The PDK used here is ASAP7 with modified .lib files: the timing, capacitance and power values were changed, while the .lef, .gds and wire RC files are unchanged. All results below are for the modified .lib, and differ from what the original PDK gives.

`src/rtl/armleocpu_mem_nr1w.sv`:
```
// Multi-read-port, single-write-port synchronous memory with optional
// write-to-read bypass and an optional post-reset zeroing sweep.
module armleocpu_mem_nr1w #(
   parameter int unsigned DEPTH_LOG2     = 5,
   parameter int unsigned WIDTH          = 32,
   parameter int unsigned READ_PORTS     = 2,
   parameter int unsigned BYPASS         = 1,
   parameter int unsigned CLEAR_ON_RESET = 1
) (
   input  logic                             clk,
   input  logic                             rst_n,
   input  logic [READ_PORTS*DEPTH_LOG2-1:0] read_addr,
   input  logic [READ_PORTS-1:0]            read,
   output logic [READ_PORTS*WIDTH-1:0]      read_data,
   input  logic [DEPTH_LOG2-1:0]            write_addr,
   input  logic                             write,
   input  logic [WIDTH-1:0]                 write_data,
   output logic                             ready
);

   localparam int unsigned ELEMENTS = 1 << DEPTH_LOG2;
   localparam logic [DEPTH_LOG2-1:0] LAST_ADDR = DEPTH_LOG2'(ELEMENTS - 1);

   localparam logic [0:0] ST_CLEAR = 1'b0;
   localparam logic [0:0] ST_READY = 1'b1;

   logic [0:0]                      state_q, state_d;
   logic [DEPTH_LOG2-1:0]           clear_cnt_q, clear_cnt_d;
   logic                            ready_q, ready_d;
   logic [READ_PORTS*WIDTH-1:0]     read_data_q, read_data_d;

   logic [WIDTH-1:0]                storage [ELEMENTS];

   logic                            mem_we_c;
   logic [DEPTH_LOG2-1:0]           mem_waddr_c;
   logic [WIDTH-1:0]                mem_wdata_c;

   // Next-state, storage write port and per-port read data selection
   always_comb begin
      state_d     = state_q;
      clear_cnt_d = clear_cnt_q;
      read_data_d = read_data_q;
      mem_we_c    = 1'b0;
      mem_waddr_c = write_addr;
      mem_wdata_c = write_data;

      case (state_q)
         ST_CLEAR: begin
            if (CLEAR_ON_RESET != 0) begin
               mem_we_c    = 1'b1;
               mem_waddr_c = clear_cnt_q;
               mem_wdata_c = '0;
               clear_cnt_d = DEPTH_LOG2'(clear_cnt_q + DEPTH_LOG2'(1));
               if (clear_cnt_q == LAST_ADDR) begin
                  state_d = ST_READY;
               end
            end else begin
               state_d = ST_READY;
            end
         end
         default: begin
            mem_we_c = write;
            // Storage is read before this edge's write lands, so the
            // non-bypass path naturally returns the old contents.
            for (int p = 0; p < int'(READ_PORTS); p++) begin
               if (read[p]) begin
                  if ((BYPASS != 0) && write &&
                      (read_addr[p*DEPTH_LOG2 +: DEPTH_LOG2] == write_addr)) begin
                     read_data_d[p*WIDTH +: WIDTH] = write_data;
                  end else begin
                     read_data_d[p*WIDTH +: WIDTH] =
                        storage[read_addr[p*DEPTH_LOG2 +: DEPTH_LOG2]];
                  end
               end
            end
         end
      endcase

      ready_d = (state_d == ST_READY);
   end

   // Control and output registers
   always_ff @(posedge clk or negedge rst_n) begin
      if (!rst_n) begin
         state_q     <= ST_CLEAR;
         clear_cnt_q <= '0;
         ready_q     <= 1'b0;
         read_data_q <= '0;
      end else begin
         state_q     <= state_d;
         clear_cnt_q <= clear_cnt_d;
         ready_q     <= ready_d;
         read_data_q <= read_data_d;
      end
   end

   // Storage array, intentionally without reset
   always_ff @(posedge clk) begin
      if (mem_we_c) begin
         storage[mem_waddr_c] <= mem_wdata_c;
      end
   end

   assign read_data = read_data_q;
   assign ready     = ready_q;

endmodule

```
`config.mk`:
```
export PLATFORM = asap7
export DESIGN_NAME = armleocpu_mem_nr1w
export DESIGN_NICKNAME = d
export VERILOG_FILES = /design/src/rtl/armleocpu_mem_nr1w.sv
export SDC_FILE = /design/constraint.sdc
export NUM_CORES = 1
export LEC_CHECK = 0
export BUFFER_PORTS_ARGS = -buffer_cell BUFx2_ASAP7_75t_R
export CAP_MARGIN = 5
export CORE_ASPECT_RATIO = 1.1
export CORE_MARGIN = 1
export CORE_UTILIZATION = 54
export CORNER = TC
export CTS_CLUSTER_DIAMETER = 50
export DETAILED_ROUTE_END_ITERATION = 12
export PLACE_DENSITY = 0.75
export SYNTH_ARGS = -nofsm -noshare
export SYNTH_HDL_FRONTEND = slang
export SYNTH_SLANG_ARGS = --single-unit
export TC_NLDM_LIB_FILES = /design/modified/asap7sc7p5t_AO_RVT_TT_nldm_211120.lib /design/modified/asap7sc7p5t_INVBUF_RVT_TT_nldm_220122.lib /design/modified/asap7sc7p5t_OA_RVT_TT_nldm_211120.lib /design/modified/asap7sc7p5t_SIMPLE_RVT_TT_nldm_211120.lib /design/modified/asap7sc7p5t_SEQ_RVT_TT_nldm_220123.lib
```
`constraint.sdc`:
```
# times in ps, capacitances in fF
create_clock -name clk -period 870 [get_ports clk]
set_input_delay 43.5 -clock clk [delete_from_list [all_inputs] [get_ports clk]]
set_output_delay 43.5 -clock clk [all_outputs]
set_load 2 [all_outputs]
```
`asap7_excerpts/config.mk`:
```
# Excerpt of asap7/config.mk
# A value set with ?= is a default, which the design's own settings replace.
export DONT_USE_CELLS          = *x1p*_ASAP7* *xp*_ASAP7*
export DONT_USE_CELLS          += SDF* ICG*
export IO_PLACER_H             ?= M4
export IO_PLACER_V             ?= M5
export MIN_ROUTING_LAYER       ?= M2
export MIN_CLK_ROUTING_LAYER   ?= M4
export MAX_ROUTING_LAYER       ?= M7
```
`asap7_excerpts/tech.lef`:
```
# Excerpt of asap7/lef/asap7_tech_1x_201209.lef
LAYER M1
  TYPE ROUTING ;
  DIRECTION VERTICAL ;
  PITCH 0.036 ;
  WIDTH 0.018 ;
END M1
LAYER M2
  TYPE ROUTING ;
  DIRECTION HORIZONTAL ;
  WIDTH 0.018 ;
  PITCH 0.045 0.036 ;
END M2
LAYER M3
  TYPE ROUTING ;
  DIRECTION VERTICAL ;
  PITCH 0.036 ;
  WIDTH 0.018 ;
END M3
LAYER M4
  TYPE ROUTING ;
  DIRECTION HORIZONTAL ;
  PITCH 0.048 ;
  WIDTH 0.024 ;
END M4
LAYER M5
  TYPE ROUTING ;
  DIRECTION VERTICAL ;
  PITCH 0.048 ;
  WIDTH 0.024 ;
END M5
LAYER M6
  TYPE ROUTING ;
  DIRECTION HORIZONTAL ;
  PITCH 0.064 ;
  WIDTH 0.032 ;
END M6
LAYER M7
  TYPE ROUTING ;
  DIRECTION VERTICAL ;
  PITCH 0.064 ;
  WIDTH 0.032 ;
  TYPE ROUTING ;
  DIRECTION VERTICAL ;
END M7
# Excerpt of asap7/lef/asap7sc7p5t_28_R_1x_220121a.lef
SITE asap7sc7p5t
  CLASS CORE ;
  SIZE 0.054 BY 0.270 ;
END asap7sc7p5t
```
`asap7_excerpts/setRC.tcl`:
```
# Excerpt of asap7/setRC.tcl
# kohm/um and fF/um, for estimates until the routed wires are extracted.
set_layer_rc -layer M2 -resistance 4.62311E-02 -capacitance 1.84542E-01
set_layer_rc -layer M3 -resistance 3.63251E-02 -capacitance 1.53955E-01
set_layer_rc -layer M4 -resistance 2.03083E-02 -capacitance 1.89434E-01
set_layer_rc -layer M5 -resistance 1.93005E-02 -capacitance 1.71593E-01
set_layer_rc -layer M6 -resistance 1.18619E-02 -capacitance 1.76146E-01
set_layer_rc -layer M7 -resistance 1.25311E-02 -capacitance 1.47030E-01
set_wire_rc -signal -resistance 3.23151E-02 -capacitance 1.73323E-01
set_wire_rc -clock -resistance 5.13971E-02 -capacitance 1.44549E-01
```
`asap7_excerpts/modified/cells.lib`:
```
/* modified .lib: these are not the original PDK's values */
/* Excerpt of the modified library that the flow read. It holds, for a selection of cell families,
   the type with the most instances after synthesis of the first run. Some cells of the worst setup
   path after layout of the first run are included. Some of that path's arcs have their delay table,
   with only the index points near the path's slews and loads. Of an arc's conditions, only those
   that set its delay on the path are kept. Further tables are examples, with their first few index
   points only. All files have the units and conditions of the first. Other cells, attributes and
   tables are omitted. */
/* /design/modified/asap7sc7p5t_AO_RVT_TT_nldm_211120.lib (modified) */
library (asap7sc7p5t_AO_RVT_TT_nldm_211120) {
  delay_model : table_lookup;
  capacitive_load_unit (1,ff);
  leakage_power_unit : "1pW";
  time_unit : "1ps";
  voltage_unit : "1V";
  nom_voltage : 0.7;
  lu_table_template (delay_template_7x7_x1) {
    variable_1 : input_net_transition;
    variable_2 : total_output_net_capacitance;
  }
  power_lut_template (power_template_7x7_x1) {
    variable_1 : input_transition_time;
    variable_2 : total_output_net_capacitance;
  }
  cell (AO21x1_ASAP7_75t_R) {
    area : 0.08748;
    leakage_power () {
      value : 191.706;
    }
    pin (Y) {
      direction : output;
      function : "(A1 * A2) + (B)";
      internal_power () {
        related_pin : "B";
        when : "(!A1 * !A2)";
        rise_power (power_template_7x7_x1) {
          index_1 ("5, 10, 20");
          index_2 ("0.72, 1.44, 2.88");
          values ( \
            "0.106126, 0.110382, 0.113867", \
            "0.101758, 0.105774, 0.109387", \
            "0.0974778, 0.100863, 0.105422" \
          );
        }
      }
    }
    pin (A1) {
      direction : input;
      capacitance : 0.489302;
      rise_capacitance : 0.489302;
      fall_capacitance : 0.481782;
    }
    pin (A2) {
      direction : input;
      capacitance : 0.501618;
      rise_capacitance : 0.501618;
      fall_capacitance : 0.501257;
    }
    pin (B) {
      direction : input;
      capacitance : 0.502249;
      rise_capacitance : 0.496769;
      fall_capacitance : 0.502249;
    }
  }
  cell (AOI21x1_ASAP7_75t_R) {
    area : 0.11664;
    pin (Y) {
      direction : output;
      function : "(!A1 * !B) + (!A2 * !B)";
      timing () {
        related_pin : "A2";
        timing_sense : negative_unate;
        timing_type : combinational;
        cell_fall (delay_template_7x7_x1) {
          index_1 ("40, 80");
          index_2 ("0.36, 0.72");
          values ( \
            "16.4301, 18.6003", \
            "20.9605, 23.8119" \
          );
        }
      }
    }
    pin (A1) {
      direction : input;
      capacitance : 0.979018;
      rise_capacitance : 0.96697;
      fall_capacitance : 0.979018;
    }
    pin (A2) {
      direction : input;
      capacitance : 0.847694;
      rise_capacitance : 0.847694;
      fall_capacitance : 0.846969;
    }
    pin (B) {
      direction : input;
      capacitance : 0.998246;
      rise_capacitance : 0.998246;
      fall_capacitance : 0.996512;
    }
  }
}
/* /design/modified/asap7sc7p5t_INVBUF_RVT_TT_nldm_220122.lib (modified) */
library (asap7sc7p5t_INVBUF_RVT_TT_nldm_211120) {
  lu_table_template (delay_template_7x7_x1) {
    variable_1 : input_net_transition;
    variable_2 : total_output_net_capacitance;
  }
  cell (BUFx2_ASAP7_75t_R) {
    area : 0.0729;
    leakage_power () {
      value : 259.209;
    }
    pin (Y) {
      direction : output;
      function : "A";
    }
    pin (A) {
      direction : input;
      capacitance : 0.443452;
      rise_capacitance : 0.443452;
      fall_capacitance : 0.443411;
    }
  }
  cell (BUFx6f_ASAP7_75t_R) {
    area : 0.1458;
    pin (Y) {
      direction : output;
      function : "A";
      timing () {
        related_pin : "A";
        timing_sense : positive_unate;
        timing_type : combinational;
        cell_rise (delay_template_7x7_x1) {
          index_1 ("80, 160, 320");
          index_2 ("5.76, 11.52, 23.04");
          values ( \
            "42.6301, 48.0828, 58.0696", \
            "54.1273, 59.8575, 69.8776", \
            "68.8345, 75.1744, 85.5055" \
          );
        }
      }
    }
    pin (A) {
      direction : input;
      capacitance : 0.998382;
      rise_capacitance : 0.997403;
      fall_capacitance : 0.998382;
    }
  }
  cell (INVx1_ASAP7_75t_R) {
    area : 0.04374;
    leakage_power () {
      value : 94.1322;
    }
    pin (Y) {
      direction : output;
      function : "!A";
    }
    pin (A) {
      direction : input;
      capacitance : 0.595131;
      rise_capacitance : 0.595131;
      fall_capacitance : 0.594861;
    }
  }
  cell (INVx2_ASAP7_75t_R) {
    area : 0.05832;
    pin (Y) {
      direction : output;
      function : "!A";
      timing () {
        related_pin : "A";
        timing_sense : negative_unate;
        timing_type : combinational;
        cell_fall (delay_template_7x7_x1) {
          index_1 ("80, 160, 320");
          index_2 ("2.88, 5.76, 11.52");
          values ( \
            "34.5882, 49.2872, 70.6227", \
            "45.5073, 65.5462, 94.8087", \
            "58.789, 86.955, 127.664" \
          );
        }
      }
    }
    pin (A) {
      direction : input;
      capacitance : 1.1451;
      rise_capacitance : 1.1451;
      fall_capacitance : 1.14395;
    }
  }
}
/* /design/modified/asap7sc7p5t_OA_RVT_TT_nldm_211120.lib (modified) */
library (asap7sc7p5t_OA_RVT_TT_nldm_211120) {
  lu_table_template (delay_template_7x7_x1) {
    variable_1 : input_net_transition;
    variable_2 : total_output_net_capacitance;
  }
  cell (OA211x2_ASAP7_75t_R) {
    area : 0.11664;
    leakage_power () {
      value : 269.358;
    }
    pin (Y) {
      direction : output;
      function : "(A1 * B * C) + (A2 * B * C)";
      timing () {
        related_pin : "A1";
        timing_sense : positive_unate;
        timing_type : combinational;
        cell_rise (delay_template_7x7_x1) {
          index_1 ("5, 10, 20");
          index_2 ("1.44, 2.88, 5.76");
          values ( \
            "23.9653, 27.7792, 34.147", \
            "25.2488, 29.0676, 35.4278", \
            "28.0684, 31.8733, 38.2148" \
          );
        }
      }
    }
    pin (A1) {
      direction : input;
      capacitance : 0.385593;
      rise_capacitance : 0.381667;
      fall_capacitance : 0.385593;
    }
    pin (A2) {
      direction : input;
      capacitance : 0.408357;
      rise_capacitance : 0.408154;
      fall_capacitance : 0.408357;
    }
    pin (B) {
      direction : input;
      capacitance : 0.311111;
      rise_capacitance : 0.311111;
      fall_capacitance : 0.306164;
    }
    pin (C) {
      direction : input;
      capacitance : 0.319519;
      rise_capacitance : 0.319519;
      fall_capacitance : 0.312726;
    }
  }
}
/* /design/modified/asap7sc7p5t_SIMPLE_RVT_TT_nldm_211120.lib (modified) */
library (asap7sc7p5t_SIMPLE_RVT_TT_nldm_211120) {
  lu_table_template (delay_template_7x7_x1) {
    variable_1 : input_net_transition;
    variable_2 : total_output_net_capacitance;
  }
  power_lut_template (power_template_7x7_x1) {
    variable_1 : input_transition_time;
    variable_2 : total_output_net_capacitance;
  }
  cell (AND2x2_ASAP7_75t_R) {
    area : 0.08748;
    leakage_power () {
      value : 366.976;
    }
    pin (Y) {
      direction : output;
      function : "(A * B)";
    }
    pin (A) {
      direction : input;
      capacitance : 0.381828;
      rise_capacitance : 0.381828;
      fall_capacitance : 0.371381;
    }
    pin (B) {
      direction : input;
      capacitance : 0.415794;
      rise_capacitance : 0.41556;
      fall_capacitance : 0.415794;
    }
  }
  cell (AND5x2_ASAP7_75t_R) {
    area : 0.2916;
    pin (Y) {
      direction : output;
      function : "(A * B * C * D * E)";
      timing () {
        related_pin : "C";
        timing_sense : positive_unate;
        timing_type : combinational;
        cell_rise (delay_template_7x7_x1) {
          index_1 ("5, 10, 20, 40");
          index_2 ("11.52, 23.04, 46.08, 92.16");
          values ( \
            "93.7772, 130.365, 201.032, 341.521", \
            "95.7275, 132.316, 202.994, 343.469", \
            "99.0614, 135.654, 206.326, 346.82", \
            "104.954, 141.554, 212.215, 352.719" \
          );
        }
      }
    }
    pin (A) {
      direction : input;
      capacitance : 0.787958;
      rise_capacitance : 0.783332;
      fall_capacitance : 0.787958;
    }
    pin (B) {
      direction : input;
      capacitance : 0.749687;
      rise_capacitance : 0.749687;
      fall_capacitance : 0.722716;
    }
    pin (C) {
      direction : input;
      capacitance : 0.772476;
      rise_capacitance : 0.772476;
      fall_capacitance : 0.744986;
    }
    pin (D) {
      direction : input;
      capacitance : 0.748618;
      rise_capacitance : 0.748618;
      fall_capacitance : 0.716277;
    }
    pin (E) {
      direction : input;
      capacitance : 0.738598;
      rise_capacitance : 0.738598;
      fall_capacitance : 0.707522;
    }
  }
  cell (NAND2x1_ASAP7_75t_R) {
    area : 0.08748;
    leakage_power () {
      value : 126.817;
    }
    pin (Y) {
      direction : output;
      function : "(!A) + (!B)";
      timing () {
        related_pin : "A";
        timing_sense : negative_unate;
        timing_type : combinational;
        cell_rise (delay_template_7x7_x1) {
          index_1 ("5, 10, 20");
          index_2 ("0.72, 1.44, 2.88");
          values ( \
            "10.1696, 13.0745, 18.7403", \
            "11.8506, 14.8509, 20.4979", \
            "15.4357, 18.3794, 24.0963" \
          );
        }
      }
    }
    pin (A) {
      direction : input;
      capacitance : 0.782245;
      rise_capacitance : 0.782245;
      fall_capacitance : 0.753637;
    }
    pin (B) {
      direction : input;
      capacitance : 0.782361;
      rise_capacitance : 0.781186;
      fall_capacitance : 0.782361;
    }
  }
  cell (NOR2x1_ASAP7_75t_R) {
    area : 0.08748;
    leakage_power () {
      value : 218.287;
    }
    pin (Y) {
      direction : output;
      function : "(!A * !B)";
      timing () {
        related_pin : "A";
        timing_sense : negative_unate;
        timing_type : combinational;
        cell_rise (delay_template_7x7_x1) {
          index_1 ("5, 10");
          index_2 ("0.72, 1.44, 2.88");
          values ( \
            "8.73638, 11.3774, 16.5801", \
            "10.1517, 12.8136, 18.0434" \
          );
        }
      }
      internal_power () {
        related_pin : "B";
        rise_power (power_template_7x7_x1) {
          index_1 ("5, 10, 20");
          index_2 ("0.72, 1.44, 2.88");
          values ( \
            "0.152814, 0.155809, 0.157961", \
            "0.14797, 0.152578, 0.153856", \
            "0.144643, 0.147098, 0.149827" \
          );
        }
      }
    }
    pin (A) {
      direction : input;
      capacitance : 0.951292;
      rise_capacitance : 0.915556;
      fall_capacitance : 0.951292;
    }
    pin (B) {
      direction : input;
      capacitance : 0.966321;
      rise_capacitance : 0.966321;
      fall_capacitance : 0.963974;
    }
  }
  cell (OR3x1_ASAP7_75t_R) {
    area : 0.08748;
    leakage_power () {
      value : 133.362;
    }
    pin (Y) {
      direction : output;
      function : "(A) + (B) + (C)";
      timing () {
        related_pin : "A";
        timing_sense : positive_unate;
        timing_type : combinational;
        cell_rise (delay_template_7x7_x1) {
          index_1 ("5, 10");
          index_2 ("0.72, 1.44, 2.88");
          values ( \
            "19.4249, 23.8929, 32.3838", \
            "21.8714, 26.331, 34.8353" \
          );
        }
      }
    }
    pin (A) {
      direction : input;
      capacitance : 0.632915;
      rise_capacitance : 0.632915;
      fall_capacitance : 0.630671;
    }
    pin (B) {
      direction : input;
      capacitance : 0.591776;
      rise_capacitance : 0.579665;
      fall_capacitance : 0.591776;
    }
    pin (C) {
      direction : input;
      capacitance : 0.592082;
      rise_capacitance : 0.578841;
      fall_capacitance : 0.592082;
    }
  }
  cell (TIEHIx1_ASAP7_75t_R) {
    area : 0.04374;
    leakage_power () {
      value : 2.41129;
    }
    pin (H) {
      direction : output;
      function : "1";
    }
  }
  cell (XNOR2x2_ASAP7_75t_R) {
    area : 0.16038;
    leakage_power () {
      value : 335.883;
    }
    pin (Y) {
      direction : output;
      function : "(A * B) + (!A * !B)";
      timing () {
        related_pin : "B";
        timing_sense : positive_unate;
        timing_type : combinational;
        when : "A";
        cell_rise (delay_template_7x7_x1) {
          index_1 ("20, 40, 80");
          index_2 ("1.44, 2.88, 5.76");
          values ( \
            "38.0325, 43.2831, 52.3299", \
            "46.2263, 51.5495, 60.5863", \
            "57.6015, 63.0302, 72.2319" \
          );
        }
      }
    }
    pin (A) {
      direction : input;
      capacitance : 0.758671;
      rise_capacitance : 0.755347;
      fall_capacitance : 0.758671;
    }
    pin (B) {
      direction : input;
      capacitance : 0.733471;
      rise_capacitance : 0.733471;
      fall_capacitance : 0.651901;
    }
  }
}
/* /design/modified/asap7sc7p5t_SEQ_RVT_TT_nldm_220123.lib (modified) */
library (asap7sc7p5t_SEQ_RVT_TT_nldm_220123) {
  lu_table_template (delay_template_7x7) {
    variable_1 : input_net_transition;
    variable_2 : total_output_net_capacitance;
  }
  power_lut_template (passive_power_template_7x1) {
    variable_1 : input_transition_time;
  }
  cell (DFFASRHQNx1_ASAP7_75t_R) {
    area : 0.37908;
    pin (QN) {
      direction : output;
      function : "IQN";
      timing () {
        related_pin : "CLK";
        timing_sense : non_unate;
        timing_type : rising_edge;
        cell_rise (delay_template_7x7) {
          index_1 ("10, 20");
          index_2 ("2.88, 5.76, 11.52, 23.04");
          values ( \
            "67.3977, 81.6468, 106.168, 152.631", \
            "70.7948, 85.039, 109.581, 155.886" \
          );
        }
      }
    }
    pin (CLK) {
      direction : input;
      capacitance : 0.36569;
      rise_capacitance : 0.36569;
      fall_capacitance : 0.364266;
    }
    pin (D) {
      direction : input;
      capacitance : 0.443726;
      rise_capacitance : 0.443726;
      fall_capacitance : 0.441416;
    }
    pin (RESETN) {
      direction : input;
      capacitance : 0.584434;
      rise_capacitance : 0.584434;
      fall_capacitance : 0.582486;
    }
    pin (SETN) {
      direction : input;
      capacitance : 0.852766;
      rise_capacitance : 0.85102;
      fall_capacitance : 0.852766;
    }
    ff (IQN,IQNN) {
      clear : "!SETN";
      clocked_on : "CLK";
      next_state : "!D";
      preset : "!RESETN";
    }
  }
  cell (DFFHQNx1_ASAP7_75t_R) {
    area : 0.2916;
    leakage_power () {
      value : 535.287;
    }
    pin (QN) {
      direction : output;
      function : "IQN";
    }
    pin (CLK) {
      direction : input;
      capacitance : 0.375041;
      rise_capacitance : 0.374829;
      fall_capacitance : 0.375041;
      internal_power () {
        when : "(!D * !QN)";
        fall_power (passive_power_template_7x1) {
          index_1 ("5, 10");
          values ( \
            "0.390209, 0.387875" \
          );
        }
      }
    }
    pin (D) {
      direction : input;
      capacitance : 0.441469;
      rise_capacitance : 0.441469;
      fall_capacitance : 0.439008;
    }
    ff (IQN,IQNN) {
      clocked_on : "CLK";
      next_state : "!D";
    }
  }
}
```
(results with the modified .lib)
Use of the excerpt's cells after synthesis of the first run
Cells by type: AO21x1 (number 1648, total area 144.167 um^2); NOR2x1 (number 1055, total area 92.291 um^2); DFFHQNx1 (number 1024, total area 298.598 um^2); AND2x2 (number 558, total area 48.814 um^2); BUFx2 (number 544, total area 39.658 um^2); OA211x2 (number 503, total area 58.670 um^2); NAND2x1 (number 485, total area 42.428 um^2); INVx1 (number 484, total area 21.170 um^2); OR3x1 (number 162, total area 14.172 um^2); AOI21x1 (number 71, total area 8.281 um^2); DFFASRHQNx1 (number 70, total area 26.536 um^2); BUFx6f (number 37, total area 5.395 um^2); XNOR2x2 (number 11, total area 1.764 um^2); INVx2 (number 3, total area 0.175 um^2); AND5x2 (number 1, total area 0.292 um^2); TIEHIx1 (number 1, total area 0.044 um^2); other types (24) (number 780, total area 96.884 um^2); all cells (number 7437, total area 899.338 um^2).

Worst setup path after layout of the first run, arc by arc
With extracted wires. A load is pins plus wire; the timer also models wire resistance, so a delay can differ from the table's value at that load.

Kind: reg2reg. Clock arrival at the launching flip-flop: 120.7 ps.

Arcs: DFFASRHQNx1 (pins CLK->QN, edges rise->rise, wire delay to the input 0.0 ps, input transition 18.2 ps, output load 11.00 fF, cell delay 106.1 ps); INVx2 (pins A->Y, edges rise->fall, wire delay to the input 1.2 ps, input transition 112.6 ps, output load 8.37 fF, cell delay 66.6 ps); BUFx3 (pins A->Y, edges fall->fall, wire delay to the input 0.3 ps, input transition 83.6 ps, output load 21.94 fF, cell delay 72.5 ps); AND2x2 (pins A->Y, edges fall->fall, wire delay to the input 3.0 ps, input transition 78.1 ps, output load 1.69 fF, cell delay 64.8 ps); AOI21x1 (pins B->Y, edges fall->rise, wire delay to the input 0.1 ps, input transition 20.3 ps, output load 1.95 fF, cell delay 26.8 ps); XNOR2x2 (pins B->Y, edges rise->rise, wire delay to the input 0.2 ps, input transition 48.6 ps, output load 0.89 fF, cell delay 46.6 ps); AND5x2 (pins C->Y, edges rise->rise, wire delay to the input 0.1 ps, input transition 16.7 ps, output load 26.62 fF, cell delay 134.1 ps); BUFx6f (pins A->Y, edges rise->rise, wire delay to the input 21.7 ps, input transition 217.9 ps, output load 20.27 fF, cell delay 69.3 ps); AOI21x1 (pins A2->Y, edges rise->fall, wire delay to the input 6.9 ps, input transition 55.7 ps, output load 0.61 fF, cell delay 19.9 ps); BUFx2 (pins A->Y, edges fall->fall, wire delay to the input 0.1 ps, input transition 47.6 ps, output load 1.21 fF, cell delay 39.3 ps); AOI22x1 (pins B2->Y, edges fall->rise, wire delay to the input 0.1 ps, input transition 12.7 ps, output load 0.61 fF, cell delay 18.3 ps).

Data arrival time: 818.8 ps. Data required time: 961.5 ps. Path slack: 142.7 ps.

(results with the modified .lib)
==> results of run 1 <==
[cells in the final DEF, fill, tap and decap left out, types with 70 or more instances in the layout]
master          n
OA211x2       503
OR3x1         162
NOR2x1       1055
INVx1         479
DFFHQNx1     1024
OR2x2          92
NAND2x1       485
TIEHIx1        70
AO22x1        152
BUFx2         201
AO21x1       1648
BUFx3         102
DFFASRHQNx1    70
AND2x2        558
AOI21x1        71
[worst register-to-register path: stages, from the launching register on]
cell and delay (ps):
DFFASRHQNx1 106, INVx2 68, BUFx3 73, AND2x2 68, AOI21x1 27, XNOR2x2 47
AND5x2 134, BUFx6f 91, AOI21x1 27, BUFx2 39, AOI22x1 18
[layout make-up]
class                           count  area [µm²]  share of cell area
Tie cell                           70       3.062            0.003336
Clock buffer                       83       29.74             0.03241
Sequential cell                  1094       325.1              0.3543
Timing Repair Buffer              350       30.98             0.03376
Multi-Input combinational cell   5122       492.6              0.5367
Inverter                          488       21.80             0.02375
Tap cell                          396       11.55             0.01258
Clock inverter                     30       2.887            0.003146
[path summary, 6_finish.rpt]
check	start	endpoint	slack, ps	cells after the start
max	ready$_DFF_PN0_	read_data[1]$_DFFE_PN0P_	143	10
min	write_data[28]	read_data[28]$_DFFE_PN0P_	12	5
max reg2reg	ready$_DFF_PN0_	read_data[1]$_DFFE_PN0P_	143	10
min reg2reg	read_data[49]$_DFFE_PN0P_	read_data[49]$_DFFE_PN0P_	60	1
max in group asynchronous	rst_n	read_data[3]$_DFFE_PN0P_	803	4
min in group asynchronous	rst_n	read_data[6]$_DFFE_PN0P_	13	4
[where the power goes]
part / internal [mW] / switching (mW) / leakage, nW
combinational: 0.362 / 0.339 / 942
sequential: 1.14 / 0.124 / 563
clock: 0.572 / 0.476 / 95.3
[registers in the layout, indices dropped and copies added (netlist names)]
name / flops
clear_cnt_q: 5
storage: 1024
read_data: 64
ready: 1
[through the flow]
step | hold slack (ps) | std cells | setup slack (ps)
finish | 12.09 | 7633 | 142.7
global route | 4.382 | 7633 | 138.0
CTS | 0.7035 | 7633 | 166.0
detailed placement | 60.25 | 7435 | 197.2
global placement | 59.99 | 7435 | 202.5
floorplan | 22.13 | 7506 | 461.1
[layer usage]
metal | track usage | up-vias
M1 | - | 24682
M2 | 0.3791 | 37245
M3 | 0.3366 | 6286
M4 | 0.06778 | 544
M5 | 0.02586 | 34
M6 | 0.0009419 | 2
M7 | 0 | -
[cells in the mapped netlist, types with 24 or more instances]
cell type | n | area (µm²)
BUFx3 | 85 | 7.436
BUFx4f | 66 | 7.698
AOI221x1 | 56 | 11.43
AND4x1 | 35 | 3.572
AO22x1 | 152 | 19.95
NAND2x1 | 485 | 42.43
BUFx2 | 544 | 39.66
AO21x1 | 1648 | 144.2
INVx1 | 484 | 21.17
AND2x2 | 558 | 48.81
OR3x1 | 162 | 14.17
OAI21x1 | 24 | 2.799
OR4x1 | 31 | 3.164
AOI22x1 | 60 | 8.748
AOI21x1 | 71 | 8.281
BUFx6f | 37 | 5.395
DFFASRHQNx1 | 70 | 26.54
OA211x2 | 503 | 58.67
AO221x1 | 53 | 7.727
DFFHQNx1 | 1024 | 298.6
OR2x2 | 92 | 8.048
NOR2x1 | 1055 | 92.29
OA33x2 | 49 | 7.144
[kinds of logic after synthesis]
family | after synthesis | share of synthesized area
other | 1 | 0.00004864
DFF | 1094 | 0.3615
and+or+nand+nor | 2449 | 0.2401
buffers and inverters | 1220 | 0.09074
AOI/OAI and AO/OA | 2659 | 0.3050
xor gates and xnor gates | 14 | 0.002513
==> metrics.txt, run 1 <==
ys flop type DFFHQNx1; Avg Synthesized Cell Area 0.1209 µm²; CP arrival 819 ps; total negative slack 0 ps; Global Route Usage Sum 0.1658; Leak 1600 nW; WL M2 around 8.2 mm; IR Drop Worst-Case VDD 2.550 mV; IO buf count 116; I/O pin count around 120; RSZ-0062 raised after global routing no; fin crit period ~730 ps; crit path max-delay cell type AND5x2; fin util 0.5533; TritonCTS clock tree done; Total Power approximately 3 mW; cells along the critical path INVx2 -> BUFx3 -> AND2x2 -> AOI21x1 -> XNOR2x2 -> AND5x2 -> BUFx6f -> AOI21x1 -> BUFx2 -> AOI22x1; HPWL Detailed 15.66 mm; worst path required time 962 ps; Die W 40.91 µm; layout net count 7238; final antenna-violating net count 0; Period Utilization, post-route 0.8359; synth unique cells 40; Slew HR 0.04016; final wirelength roughly 26 mm; post-synthesis async set-or-reset flop share 0.06399; Final Wtd Congestion 0.6061; Starting Density 0.5422; crit-path max cell delay 134 ps; nature of the critical path endpoint flip-flop; worst-margin pin slew 307.1 ps; clock-pin slew on the worst setup and hold paths 22 ps; number of global-route vias before repair a little under 60000; DRT Pass-1 Iters 7; synth-to-layout area growth 2.043%; share of layout cells above drive strength 1 0.2377; post-cts hold buffer count 85; die height ~45 µm; routed vias/inst 9.013; max-slew violation count 0; Max-Cap Viols 0; Overflow after GRT 0; drt drc 0; Final Hold Viols 0; CP Max Fanout 24; Hold WC Path Type in2reg; setup bufs post-CTS 0; M4 wire len 5.007 mm; core area 1659 µm²; fillers roughly 8200; DRT iter0 DRCs 1844; drt wl/cell between 3 and 4 µm; Post-Syn Area between 800 and 900 µm²; die area 1833 µm²; CTS Sinks 1094; first-pass GRT wire length 36.88 mm; Worst-Skew Late Latency around 130 ps; top sig layer M7; Post-CTS Resized 0; largest net degree at the start of global routing 106; CTS buffer count 60; CTS H-tree lvls 2; CTS Root Cell BUFx16f; clock skew 12.35 ps; synthesized flop and latch total 1094; Setup violations, final 0; vias 68793; DP Area 878.9 µm²; delay-heaviest family, CP buffers and inverters; Worst setup SP type flip-flop; Antenna diodes 0; Design Area, Final 917.7 µm²; CP Buf/Inv Count 4; Worst path most repeated cell AOI21x1; Syn Inst Count 7437; WS Path Type reg2reg; CTS Buffer Depth 3; outcome finished clean; Yosys warnings 1; Seq/Total Area, Yosys 0.3615; row count 158; Cell Pwr Density 3282 nW/µm²; WL M3 12.38 mm; Achievable Freq 1.375 GHz
Note: power is estimated with default switching activity, not from simulation.
==> run 2, diff against run 1 <==
==> constraint.sdc (replaced) <==
# times in ps, capacitances in fF
create_clock -name clk -period 750 [get_ports clk]
set_input_delay 37.5 -clock clk [delete_from_list [all_inputs] [get_ports clk]]
set_output_delay 37.5 -clock clk [all_outputs]
set_load 2 [all_outputs]
(results with the modified .lib)
==> metrics.txt, run 2 (synthesized netlist as in run 1, its figures left out) <==
outcome finished clean; Reg area roughly 330 µm²; fin crit period 652.0 ps; number of global-route vias before repair 58152; die height 44.80 µm; HPWL Detailed 15.51 mm; CTS Sinks 1094; drt wl/cell around 3.4 µm; Worst-Skew Late Latency between 100 and 150 ps; clock skew about 11 ps; Max-Cap Viols 0; worst-margin pin slew 281.1 ps; crit-path max cell delay 118 ps; total negative slack 0 ps; Final Wtd Congestion 0.6083; nature of the critical path endpoint flip-flop; max-slew violation count 0; Starting Density 0.5422; WS Path Type reg2reg; M3 Usage GRT 0.3319; first-pass GRT wire length ~36 mm; M4 Use GR 0.06311; Reg with most FFs storage; CP arrival roughly 750 ps; synth-to-layout area growth 2.511%; max reg flops just over 1000; Antenna diodes 0; final antenna-violating net count 0; setup bufs post-CTS 0; Overflow after GRT 0; Total Power 3.501 mW; largest net degree at the start of global routing 102; IO buf count between 100 and 150; row count 158; CP startpoint ready$_DFF_PN0_; die area 1833 µm²; core area about 1700 µm²; most common cell after layout, fill and taps aside AO21x1; RR Startpoint ready$_DFF_PN0_; share of layout cells above drive strength 1 0.2415; fillers 8163; cells along the critical path INVx2 -> AOI21x1 -> XNOR2x2 -> AND5x2 -> BUFx6f -> AOI21x1 -> BUFx2 -> AOI22x1 -> BUFx2; commonest cells after routing, fill and taps aside 1648 x AO21x1, 1055 x NOR2x1, 1024 x DFFHQNx1; Slew HR 0.1216; pre-CTS setup slack 138.2 ps; Global Route Usage Sum 0.1632; Achievable Freq 1.534 GHz; Cell Pwr Density 3798 nW/µm²; CTS buffer count 60; DP Area ~880 µm²; Setup violations, final 0; Design Area, Final slightly above 900 µm²; multi-input logic area between 400 and 500 µm²; clock-pin slew on the worst setup and hold paths 19 ps; GRT busiest layer M2; crit path max-delay cell type AND5x2; Period Utilization, post-route 0.8693; fin worst setup slack 98.03 ps; CP Max Fanout 18; TritonCTS clock tree done; DRT iter0 DRCs 1934; routed vias/inst 9.010; HP Start write_data[12]; Leak 1616 nW; Hold WC Path Type in2reg; CTS H-tree lvls 2; Final Hold Viols 0; Final Non-Filler Cells 7670; I/O pin count 117; worst path required time 847 ps; vias 69104; CP Buf/Inv Count 4; layout net count 7277; delay-heaviest family, CP buffers and inverters; drt drc 0; CTS Buffer Depth 3; DRT Pass-1 Iters 5; M2 usage 0.3803; CTS Root Cell BUFx16f; IR Drop Worst-Case VDD 2.074 mV; RSZ-0062 raised after global routing no; Die W approximately 41 µm; Worst setup SP type flip-flop; placed insts 7454; final wirelength roughly 26 mm
==> run 2: cell count changes in the layout (fill, tap and decap cells not counted), sizes merged <==
cell	before	now
BUF	433	474
INV	515	513
CKINVDC	3	1
==> run 2: cell type report <==
cell class,instances,area share
inverters,488,0.02364
multi-input cells,5122,0.5343
tie cells,70,0.003321
repair buffers,389,0.03826
well taps,396,0.01253
clock buffers,85,0.03308
clock inverters,26,0.002230
flip-flops and latches,1094,0.3527
==> run 2: layer usage <==
layer  vias to the layer above  wire length, µm
M1                       24758                -
M2                       37587             8294
M3                        6286            12330
M4                         453             4794
M5                          18              504
M6                           2               24
M7                           -                1
==> run 2: timing repair <==
| action | 4_1_cts | 5_1_grt |
|---|---|---|
| hold endpoints to repair | 85 | 0 |
| resized for setup | 0 | 0 |
| hold buffers | 105 | 0 |
==> run 2: tightest hold or removal path: stages <==
cell     delay, ps
BUFx2           19
BUFx2           27
BUFx2           32
AOI21x1         17
AOI22x1         16
==> run 2: stage by stage <==
step                      utilization  hold WS (ps)
final                          0.5558         14.54
after detailed placement       0.5316         55.41
after floorplan                     -         16.13
after CTS                      0.5558       0.08701
after global routing           0.5558         9.596
after global placement         0.5316         55.05
==> run 2: worst paths after layout <==
kind	end	slack [ps]	depth (start not counted)
max in group asynchronous	read_data[2]$_DFFE_PN0P_	656	5
hold / removal	read_data[12]$_DFFE_PN0P_	15	5
hold reg to reg	read_data[17]$_DFFE_PN0P_	60	1
setup / recovery	read_data[23]$_DFFE_PN0P_	98	9
setup reg to reg	read_data[23]$_DFFE_PN0P_	98	9
min in group asynchronous	clear_cnt_q[4]$_DFFE_PN0N_	29	5
==> run 2: report_power, final <==
| part | leakage (nW) | internal (mW) | switching [mW] |
|---|---|---|---|
| Clock | 96.5 | 0.677 | 0.549 |
| Sequential | 563 | 1.32 | 0.143 |
| Combinational | 957 | 0.421 | 0.390 |
| Total | 1620 | 2.42 | 1.08 |
